### src/rtl/if_fetch_queue.sv
// ---------------------------------------------------------------------------
// if_fetch_queue
//   Instruction-fetch stage in front of mem_ctrl. Owns the fetch PC, keeps
//   one request outstanding at a time, captures the single-cycle return and
//   buffers {pc, inst} pairs in a small circular FIFO that feeds IF/ID.
//   A branch redirect flushes the FIFO and retargets fetch; a redirect that
//   lands while a fetch is in flight turns that fetch stale (DROP) so its
//   data is thrown away when it finally returns.
//
// Handshake (IF -> ID): an entry moves when if_valid_o & id_ready_i are both
//   high in the same cycle. if_valid_o never depends on id_ready_i. While
//   rdy_in is low the queue is frozen and if_valid_o is held low.
//
// Ports
//   clk, rst        clock, synchronous active-high reset
//   rdy_in          global ready; low pauses and aborts any in-flight access
//   fetch_req_o     request outstanding at pc_o (WAIT state)
//   pc_o            address to mem_ctrl, stable from issue until return
//   inst_ok_i/inst_i one-cycle return strobe and instruction data
//   redirect_i/redirect_pc_i  taken branch; target word-aligned internally
//   if_valid_o/if_pc_o/if_inst_o  queue head towards ID
//   id_ready_i      ID accepts the head this cycle
// ---------------------------------------------------------------------------
module if_fetch_queue #(
  parameter logic [31:0] RESET_PC   = 32'h0,
  parameter int          FIFO_DEPTH = 2
) (
  input  logic        clk,
  input  logic        rst,
  input  logic        rdy_in,
  output logic        fetch_req_o,
  output logic [31:0] pc_o,
  input  logic        inst_ok_i,
  input  logic [31:0] inst_i,
  input  logic        redirect_i,
  input  logic [31:0] redirect_pc_i,
  output logic        if_valid_o,
  output logic [31:0] if_pc_o,
  output logic [31:0] if_inst_o,
  input  logic        id_ready_i
);

  localparam int PW = $clog2(FIFO_DEPTH);
  localparam int CW = $clog2(FIFO_DEPTH + 1);

  typedef enum logic [1:0] {
    IDLE = 2'd0,
    WAIT = 2'd1,
    DROP = 2'd2
  } state_t;

  state_t      state, state_nx;
  logic [31:0] fetch_pc, fetch_pc_nx;
  logic [31:0] req_pc, req_pc_nx;

  logic          push, pop;
  logic [PW-1:0] rd_ptr, wr_ptr;
  logic [CW-1:0] count, count_after_pop;
  logic [31:0]   pc_mem   [FIFO_DEPTH];
  logic [31:0]   inst_mem [FIFO_DEPTH];

  // Queue head towards ID
  assign if_valid_o = (count != '0) & rdy_in;
  assign if_pc_o    = (count != '0) ? pc_mem[rd_ptr]   : 32'h0;
  assign if_inst_o  = (count != '0) ? inst_mem[rd_ptr] : 32'h0;

  // A redirect flushes the queue, so a coincident pop is meaningless.
  assign pop             = if_valid_o & id_ready_i & ~redirect_i;
  assign count_after_pop = count - CW'(pop);

  assign fetch_req_o = (state == WAIT);
  assign pc_o        = req_pc;

  // Next-state / datapath control
  always_comb begin
    state_nx    = state;
    fetch_pc_nx = fetch_pc;
    req_pc_nx   = req_pc;
    push        = 1'b0;

    case (state)
      IDLE: begin
        // Issue only when a slot is guaranteed for the return: the
        // outstanding fetch reserves one entry, so the push can never
        // meet a full queue.
        if (rdy_in && !redirect_i && (count_after_pop < CW'(FIFO_DEPTH))) begin
          req_pc_nx = fetch_pc;
          state_nx  = WAIT;
        end
      end
      WAIT: begin
        if (!rdy_in) begin
          // mem_ctrl aborted the access; fetch_pc is untouched so the
          // same address is requested again once ready returns.
          state_nx = IDLE;
        end else if (redirect_i) begin
          // Data returning this very cycle is simply discarded; otherwise
          // the return is still owed and must be swallowed later.
          state_nx = inst_ok_i ? IDLE : DROP;
        end else if (inst_ok_i) begin
          push        = 1'b1;
          fetch_pc_nx = req_pc + 32'd4;
          state_nx    = IDLE;
        end
      end
      DROP: begin
        // pc_o stays on the stale address: mem_ctrl fills its cache from
        // pc_o at return time.
        if (!rdy_in || inst_ok_i) begin
          state_nx = IDLE;
        end
      end
      default: state_nx = IDLE;
    endcase

    if (redirect_i) begin
      fetch_pc_nx = redirect_pc_i & ~32'h3;
    end
  end

  always_ff @(posedge clk) begin
    if (rst) begin
      state    <= IDLE;
      fetch_pc <= RESET_PC;
      req_pc   <= RESET_PC;
    end else begin
      state    <= state_nx;
      fetch_pc <= fetch_pc_nx;
      req_pc   <= req_pc_nx;
    end
  end

  // FIFO pointers and occupancy
  always_ff @(posedge clk) begin
    if (rst || redirect_i) begin
      rd_ptr <= '0;
      wr_ptr <= '0;
      count  <= '0;
    end else begin
      if (push) begin
        wr_ptr <= wr_ptr + PW'(1);
      end
      if (pop) begin
        rd_ptr <= rd_ptr + PW'(1);
      end
      case ({push, pop})
        2'b10:   count <= count + CW'(1);
        2'b01:   count <= count - CW'(1);
        default: count <= count;
      endcase
    end
  end

  // Storage has no reset: entries are only visible while count covers them.
  always_ff @(posedge clk) begin
    if (push) begin
      pc_mem[wr_ptr]   <= req_pc;
      inst_mem[wr_ptr] <= inst_i;
    end
  end

  always_ff @(posedge clk) begin
    if (!rst) begin
      assert (!(push && (count == CW'(FIFO_DEPTH)) && !pop));
    end
  end

endmodule

### config.mk
export PLATFORM = asap7
export DESIGN_NAME = if_fetch_queue
export DESIGN_NICKNAME = d
export VERILOG_FILES = /design/src/rtl/if_fetch_queue.sv
export SDC_FILE = /design/constraint.sdc
export NUM_CORES = 1
export LEC_CHECK = 0
export ABC_AREA = 1
export BUFFER_PORTS_ARGS = -buffer_cell BUFx2_ASAP7_75t_R
export CAP_MARGIN = 20
export CORE_AREA = 1 1 30.8 16.2
export CORNER = BC
export CTS_CLUSTER_DIAMETER = 30
export DETAILED_ROUTE_END_ITERATION = 16
export DIE_AREA = 0 0 31.8 17.2
export PLACE_DENSITY = 0.49
export SLEW_MARGIN = 20
export SYNTH_ARGS = -nofsm -noshare
export SYNTH_HDL_FRONTEND = slang
export SYNTH_SLANG_ARGS = --single-unit
export TNS_END_PERCENT = 1
### constraint.sdc
# times in ps, capacitances in fF
create_clock -name clk -period 240 [get_ports clk]
set_input_delay 0 -clock clk [delete_from_list [all_inputs] [get_ports clk]]
set_output_delay 0 -clock clk [all_outputs]
set_load 1 [all_outputs]
==> flow_summary.toml, run 1 <==
[final_layout]
num-fill-cells = 2328
layout_common_cells = "496 x BUFx2, 198 x DFFHQNx1, 171 x NOR2x1, 143 x INVx1, 111 x NAND2x1"
seqCellArea_um2 = 58.06
fin_nets = 1665
antenna_cells = 0
final_cells = 1746
multi_input_area_um2 = 69.50
area_growth_pct = 31.19
final_common_cell = "BUFx2"
drive_gt1_share_pct = 47.85

[sta]
tns_ps = 0
rsz0062_at_grt = "false"
slew_violations = 0
fin_ws_ps = 9.318
finalClockSkew_ps = 7.324
min_period_ps = 230.7
hold_viol_final = 0
fin_crit_sh_pct = 96.12
timing.fmax_ghz = 4.335
tightest_slew_ps = 99.25
setup_violations = 0
maxSlewHeadroom_pct = 68.99

[floorplan]
die_h_um = 17.20
pin_count = 168
start_util_pct = 31.34
row_count = 56
coreArea_um2 = 449.9
die_w_um = 31.80
die_area_um2 = 547.0

[clock_network]
clock_sinks = 199
htreeDepth = 4
cts_buffers = 17
cts_tree = "built"
postCtsSetupRepairBufs = 0
cts-root-buf = "BUFx8"
clock_latency_ps = 62
cts_buffer_depth = 2
path_clk_slew_ps = 15

[yosys]
synth_top_area_cell = "DFFHQNx1"
synthDistinctLibCells = 30
yosysWarnings = 1
syn_nets = 1190
synth.top_cell.area_share_pct = 41.16
synth_cells = 1120
synth_seq_cells = 199
syn-cell-area_um2 = 141.0
ys_seq_area_share_pct = 41.16
avgSynthCellArea_um2 = 0.1259
synth_area_leaders = "DFFHQNx1 41%, NOR2x1 11%, NAND2x1 6.9%"

[placed_design]
port_buffers = 165
dpl.hpwl_um = 2363
place.gp.congestion = 0.5480
post-place-cells = 1388
dpl_worst_slack_ps = 27.35

[worst_hold_path]
min-delay-start = "redirect_pc_i[8]"
hp-class = "input pin to register"

[drt]
dr.pass1.iters = 5
drtIter0Drc = 230
wl_um = 3487
routedWlPerCell_um = 1.997
ant_nets = 0
drc = 0
vias_per_cell = 6.407
vias = 11187

[critical_path]
crit_path_end_kind = "register"
worstRegToRegCells = 10
crit_path_end = "inst_mem[1][6]$_DFFE_PP_"
startpoint_type = "register"
crit_start = "state[1]$_SDFFE_PP0P_"
reg2reg_from = "state[1]$_SDFFE_PP0P_"
crit_type = "register to register"
crit_fanout = 54
arrival_ps = 285
r2r-end = "inst_mem[1][6]$_DFFE_PP_"
crit_required_ps = 294
r2r_slack_ps = 9

[power]
p_per_area_nw_per_um2 = 19100
vdd_drop_max_v = 0.007814
p_leak_nw = 117.9

[global_route]
grt_max_degree = 61
grt_use_total_pct = 7.715
grt_pass1_wl_um = 5318
grt_overflow = 0
grt_pass1_vias = 10243

[job]
cap_violations = 0

[status]
status = "completed"
-- where the power goes --
group	internal [mW]	switching, mW
Sequential	1.47	0.122
Combinational	0.384	0.234
Clock	0.801	0.518
Total	2.66	0.874
-- critical path, stage by stage, from the launching register on --
cell and delay [ps]:
DFFHQNx1 41, INVx2 13, NOR2x2 13, NAND3x2 15, NOR2x2 16, INVx4 9, NOR2x2 16, BUFx24 29
NOR2x1 15, AO21x1 14, BUFx2 13
-- kinds of logic after synthesis --
group                  count (synthesis)  share of synthesized area, %
XOR/XNOR                               2                        0.2275
AND/OR/NAND/NOR                      332                         21.43
buffers and inverters                217                         9.586
AO/OA/AOI/OAI                        370                         27.60
flip-flops                           199                         41.16
-- worst min path at each step --
stage                                     endpoint  slack [ps]  depth (start not counted)
after floorplan           inst_mem[0][0]$_DFFE_PP_           4                          1
after global placement    inst_mem[1][4]$_DFFE_PP_          17                          2
after detailed placement  inst_mem[0][4]$_DFFE_PP_          17                          2
after CTS                 fetch_pc[6]$_SDFFE_PP0P_         -34                          3
after global routing      fetch_pc[8]$_SDFFE_PP0P_         0.5                          6
final                     fetch_pc[8]$_SDFFE_PP0P_           2                          6
-- cell type report --
cell class / count / area share (%)
Clock buffer: 24 / 3.610
Clock inverter: 5 / 0.2207
Inverter: 146 / 3.492
Multi-Input combinational cell: 704 / 37.58
Sequential cell: 199 / 31.39
Tap cell: 141 / 2.223
Timing Repair Buffer: 527 / 21.49
-- stage by stage --
step	instance area (um2)	utilization, %	hold WS [ps]	total power [mW]
detailed placement	153.9	34.20	16.91	2.096
finish	185.0	41.11	2.444	3.532
floorplan	141.0	-	3.579	2.006
CTS	181.7	40.38	-34.17	3.546
global route	185.0	41.11	0.4736	3.635
global placement	153.9	34.20	16.70	2.096
-- Yosys cell counts --
cell type	instances
AND2x2	16
AND3x1	14
AND4x1	2
AO21x1	102
AO21x2	50
AO22x1	11
AOI21x1	45
AOI22x1	9
BUFx12f	6
BUFx2	48
BUFx3	4
BUFx4f	9
BUFx6f	4
DFFHQNx1	199
INVx1	143
INVx2	2
INVx4	1
NAND2x1	111
NAND3x1	8
NAND3x2	1
NOR2x1	171
NOR2x2	3
NOR3x1	2
OA211x2	66
OA21x2	68
OAI21x1	18
OAI22x1	1
OR2x2	2
OR4x1	2
XOR2x2	2
-- repair_timing --
action	4_1_cts	5_1_grt
gates resized for setup	0	2
hold buffers	284	45
endpoints found under the hold margin	113	33
setup endpoints to repair	0	36
-- metal layers --
metal	track usage, %	wire, um
M2	20.24	1683
M3	13.30	1439
M4	2.421	248
M5	2.123	115
M6	0	0
M7	0	0
-- sequential cells by signal (all words and copies together), names as in the netlist, named ones only --
name	count
rd_ptr	1
state	2
pc_mem	64
count	2
wr_ptr	1
pc_o	32
fetch_pc	32
inst_mem	64
No activity file was read; power rests on OpenSTA's default activity.
==> run 2: changes to the inputs <==
--- a/config.mk
+++ b/config.mk
@@ -8,12 +8,12 @@
 export ABC_AREA = 1
 export BUFFER_PORTS_ARGS = -buffer_cell BUFx2_ASAP7_75t_R
 export CAP_MARGIN = 20
-export CORE_AREA = 1 1 30.8 16.2
+export CORE_AREA = 1 1 23.8 12.7
 export CORNER = BC
 export CTS_CLUSTER_DIAMETER = 30
 export DETAILED_ROUTE_END_ITERATION = 16
-export DIE_AREA = 0 0 31.8 17.2
-export PLACE_DENSITY = 0.49
+export DIE_AREA = 0 0 24.8 13.7
+export PLACE_DENSITY = 0.76
 export SLEW_MARGIN = 20
 export SYNTH_ARGS = -nofsm -noshare
 export SYNTH_HDL_FRONTEND = slang
==> run 2 against run 1 <==
  * Critical path type is now register to primary output
  * First-iteration DRC count grew 17%
  * Global-route usage grew 4.0 points
  * Clock-buffer cell count is the same
  * Via count grew 1.4%
  * Critical path depth shrank 5
  * Fmax shrank 2.3%
  * Sequential cell count is the same
  * Clock skew shrank 0.80 ps
  * Power grew 0.72%
  * Worst setup slack lost 5.5 ps
  * Non-clock buffer count shrank 42
==> flow_summary.toml, run 2 (synthesis results as in run 1) <==
[status]
status = "completed"

[drt]
vias = 11347
wl_um = 3266
dr.pass1.iters = 4
wl_m4_um = 430
route.m3.wl_um = 1417
drc = 0
ant_nets = 0
vias_per_cell = 6.873
wl_m2_um = 1302
routedWlPerCell_um = 1.978
drtIter0Drc = 269

[clock_network]
path_clk_slew_ps = 12
cts-root-buf = "BUFx8"
htreeDepth = 4
postCtsSetupRepairBufs = 0
cts_buffer_depth = 2
clock_sinks = 199
cts_tree = "built"
cts_buffers = 17
clock_latency_ps = 62

[critical_path]
crit_fanout = 65
reg2reg_from = "state[1]$_SDFFE_PP0P_"
r2r_slack_ps = 12
worstRegToRegCells = 9
crit_path_end_kind = "primary output"
crit_type = "register to primary output"
arrival_ps = 236
crit_required_ps = 240
r2r-end = "inst_mem[0][9]$_DFFE_PP_"
startpoint_type = "register"

[placed_design]
place.gp.congestion = 0.5667
post-place-cells = 1328
place_area_um2 = 151.7
port_buffers = 165
dpl.hpwl_um = 2106

[final_layout]
final_common_cell = "BUFx2"
layout_common_cells = "459 x BUFx2, 198 x DFFHQNx1, 171 x NOR2x1, 143 x INVx1, 111 x NAND2x1"
area_growth_pct = 27.97
drive_gt1_share_pct = 46.52
final_area_um2 = 180.4
fin_nets = 1623
largest_registers = "inst_mem x64, pc_mem x64"
num-fill-cells = 1299
antenna_cells = 0
final_cells = 1651

[global_route]
grt_max_degree = 66
grt_pass1_vias = 10365
grt_use_total_pct = 11.67
grt_pass1_wl_um = 5122
grt_overflow = 0

[floorplan]
die_w_um = 24.80
die_h_um = 13.70
start_util_pct = 53.42
pin_count = 168
die_area_um2 = 339.8
coreArea_um2 = 263.9
row_count = 43

[power]
p_leak_nw = 115.6
vdd_drop_max_v = 0.01075
p_per_area_nw_per_um2 = 19720

[sta]
finalClockSkew_ps = 6.523
slew_violations = 0
tns_ps = 0
min_period_ps = 236.1
rsz0062_at_grt = "false"
maxSlewHeadroom_pct = 61.42
tightest_slew_ps = 123.4
hold_viol_final = 0
fin_crit_sh_pct = 98.39
setup_violations = 0
timing.fmax_ghz = 4.235

[worst_hold_path]
hold_end = "fetch_pc[21]$_SDFFE_PP0P_"
hold_depth = 7
min-delay-start = "redirect_pc_i[21]"
hp-class = "input pin to register"

[job]
cap_violations = 0
## run 2: cell count changes in the layout (fill, tap and decap cells not counted)
cell,change
AND2x4,+1
BUFx12,+3
BUFx24,-2
INVx3,-2
INVx5,+4
AND2x2,-1
BUFx4f,-3
BUFx2,-37
BUFx6f,+4
BUFx3,-7
## run 2: layer usage
layer,track usage [%],vias up
M7,0,-
M6,0,0
M5,3.549,4
M4,4.465,133
M3,20.56,729
M2,28.95,5973
M1,-,4508
## run 2: layout make-up
| class | instances | area, um2 | share of cell area, % |
|---|---|---|---|
| Clock buffer | 24 | 6.707 | 3.717 |
| Clock inverter | 7 | 0.6707 | 0.3717 |
| Inverter | 146 | 6.459 | 3.580 |
| Multi-Input combinational cell | 704 | 69.56 | 38.55 |
| Sequential cell | 199 | 58.06 | 32.18 |
| Tap cell | 86 | 2.508 | 1.390 |
| Timing Repair Buffer | 485 | 36.46 | 20.21 |
## run 2: critical path, cell delays in order, from the launching register on
cell	delay (ps)
DFFHQNx1	41
AND2x2	20
INVx1	10
BUFx6f	27
OA211x2	45
BUFx2	15
## run 2: where the power goes
part	leakage [nW]	switching [mW]	internal, mW	total (mW)
Clock	7.21	0.526	0.815	1.34
Sequential	29.0	0.124	1.47	1.60
Combinational	79.4	0.240	0.378	0.618
## run 2: how the worst max path moves through the flow
stage / from / end / slack [ps] / cells after the start
detailed placement: state[1]$_SDFFE_PP0P_ / pc_mem[0][23]$_DFFE_PP_ / 26 / 8
finish: count[1]$_SDFFE_PP0P_ / if_inst_o[27] / 4 / 5
CTS: state[1]$_SDFFE_PP0P_ / fetch_pc[30]$_SDFFE_PP0P_ / 8 / 10
floorplan: state[1]$_SDFFE_PP0P_ / pc_mem[1][13]$_DFFE_PP_ / 36 / 10
global placement: state[1]$_SDFFE_PP0P_ / pc_mem[0][19]$_DFFE_PP_ / 26 / 8
global route: count[1]$_SDFFE_PP0P_ / if_pc_o[9] / 2 / 5
## run 2: stage by stage
| step | total power, mW | setup WS, ps | hold WS, ps | utilization, % |
|---|---|---|---|---|
| floorplan | 2.006 | 36.08 | 3.579 | - |
| global placement | 2.088 | 26.01 | 16.63 | 57.48 |
| detailed placement | 2.094 | 26.26 | 16.83 | 57.48 |
| CTS | 3.549 | 8.191 | -28.10 | 67.87 |
| global route | 3.635 | 2.228 | 1.388 | 68.36 |
| finish | 3.558 | 3.862 | 0.3180 | 68.36 |
## run 2: timing repair
item                                   4_1_cts  5_1_grt
gates resized for setup                      0        1
setup endpoints to repair                    0        1
endpoints found under the hold margin      112       27
hold buffers                               275       17
==> run 3: changes to the inputs <==
--- a/config.mk
+++ b/config.mk
@@ -10,6 +10,7 @@
 export CAP_MARGIN = 20
 export CORE_AREA = 1 1 23.8 12.7
 export CORNER = BC
+export CTS_BUF_LIST = BUFx8_ASAP7_75t_R BUFx16f_ASAP7_75t_R
 export CTS_CLUSTER_DIAMETER = 30
 export DETAILED_ROUTE_END_ITERATION = 16
 export DIE_AREA = 0 0 24.8 13.7
==> run 3 against run 2 <==
  * Global-route usage barely moved
  * Sequential share of layout area rose by 0.11 points
  * Utilization fell by 0.24 points
==> flow_summary.toml, run 3 (synthesis results as in run 1) <==
[status]
status = "completed"

[power]
p_leak_nw = 114.9
p_per_area_nw_per_um2 = 19240
vdd_drop_max_v = 0.01052

[sta]
tightest_slew_ps = 106.3
hold_viol_final = 0
timing.fmax_ghz = 4.299
finalClockSkew_ps = 6.212
setup_violations = 0
maxSlewHeadroom_pct = 66.77
rsz0062_at_grt = "false"
fin_crit_sh_pct = 96.92
min_period_ps = 232.6
slew_violations = 0
tns_ps = 0
holdWs_ps = 0.6159

[clock_network]
cts-root-buf = "BUFx8"
cts_buffer_depth = 2
cts_tree = "built"
clock_latency_ps = 61
clock_sinks = 199
postCtsSetupRepairBufs = 0
path_clk_slew_ps = 12
cts_buffers = 17
htreeDepth = 4

[critical_path]
crit_fanout = 65
reg2reg_from = "pc_o[2]$_SDFFE_PP0P_"
startpoint_type = "register"
crit_cells = 5
crit_required_ps = 240
path_delay_family = "buffers and inverters"
crit_chain = "AND2x2 > INVx1 > BUFx6f > OA211x2 > BUFx2"
arrival_ps = 233
crit_type = "register to primary output"
max_stage_delay_ps = 44
path_buf_inv = 3
r2r-end = "fetch_pc[19]$_SDFFE_PP0P_"
cpMaxStageDelayCell = "OA211x2"
worstRegToRegCells = 9
crit_path_end_kind = "primary output"
r2r_slack_ps = 13

[final_layout]
fin_nets = 1623
final_common_cell = "BUFx2"
area_growth_pct = 27.52
drive_gt1_share_pct = 46.39
largest_registers = "inst_mem x64, pc_mem x64"
antenna_cells = 0
layout.core_utilization_pct = 68.12
layout_common_cells = "457 x BUFx2, 198 x DFFHQNx1, 171 x NOR2x1, 145 x INVx1, 111 x NAND2x1"

[global_route]
grt_use_total_pct = 11.65
grt_pass1_wl_um = 5121
grt_overflow = 0
grt_pass1_vias = 10379
grt_max_degree = 66

[floorplan]
die_w_um = 24.80
start_util_pct = 53.42
row_count = 43
die_h_um = 13.70
die_area_um2 = 339.8
pin_count = 168
coreArea_um2 = 263.9

[drt]
vias_per_cell = 6.876
drc = 0
wl_um = 3265
vias = 11352
ant_nets = 0
drtIter0Drc = 252
routedWlPerCell_um = 1.978
dr.pass1.iters = 4

[worst_hold_path]
hold_depth = 7
hold_end = "fetch_pc[21]$_SDFFE_PP0P_"
hp-class = "input pin to register"
min-delay-start = "redirect_pc_i[21]"

[placed_design]
dpl.hpwl_um = 2106
place.gp.congestion = 0.5667
port_buffers = 165

[job]
cap_violations = 0
-- run 3: changes by cell type in the layout (fill, tap and decap cells not counted), sizes merged --
cell  previous run  this run
BUF            509       504
INV            153       158
-- run 3: worst max path at each step --
stage	end	slack [ps]	start
global route	if_pc_o[9]	2	count[1]$_SDFFE_PP0P_
floorplan	pc_mem[1][13]$_DFFE_PP_	36	state[1]$_SDFFE_PP0P_
global placement	pc_mem[0][19]$_DFFE_PP_	26	state[1]$_SDFFE_PP0P_
detailed placement	pc_mem[0][23]$_DFFE_PP_	26	state[1]$_SDFFE_PP0P_
finish	if_inst_o[27]	7	count[1]$_SDFFE_PP0P_
CTS	fetch_pc[30]$_SDFFE_PP0P_	8	state[1]$_SDFFE_PP0P_
-- run 3: report_power, final --
part | switching, mW | internal, mW
clock | 0.527 | 0.717
sequential | 0.124 | 1.47
combinational | 0.239 | 0.378
total | 0.890 | 2.57
-- run 3: layer usage --
layer	up-vias	share of wire, %	global-route usage [%]	routed length, um
M4	140	13	4.385	422
M3	754	43	20.54	1417
M6	0	0	0	0
M5	2	3.6	3.525	116
M1	4508	-	-	-
M2	5948	40	28.96	1308
M7	-	0	0	0
-- run 3: worst register-to-register path, stage by stage, from the launching register on --
cell and delay, ps:
DFFHQNx1 45, NOR2x1 16, BUFx3 20, NAND3x1 21, NOR2x1 28, NAND2x1 30, OA21x2 26, NAND2x1 8
AOI21x1 9, BUFx2 16
-- run 3: final cells by class --
class	instances	area (um2)
Inverter	146	6.459
Clock inverter	12	0.9331
Multi-Input combinational cell	704	69.56
Clock buffer	19	5.803
Sequential cell	199	58.06
Tap cell	86	2.508
Timing Repair Buffer	485	36.46
Fill cell	1306	84.16
-- run 3: timing repair --
item	CTS	global route
setup endpoints to repair	0	1
hold buffers	275	17
endpoints found under the hold margin	112	26
resized for setup	0	1
-- run 3: metrics by stage --
stage	power (mW)	cell area [um2]	setup WS, ps	std cells
floorplan	2.006	141.0	36.08	1120
global placement	2.088	151.7	26.01	1328
detailed placement	2.094	151.7	26.26	1328
CTS	3.451	178.5	8.233	1634
global route	3.539	179.8	2.239	1651
finish	3.460	179.8	7.386	1651
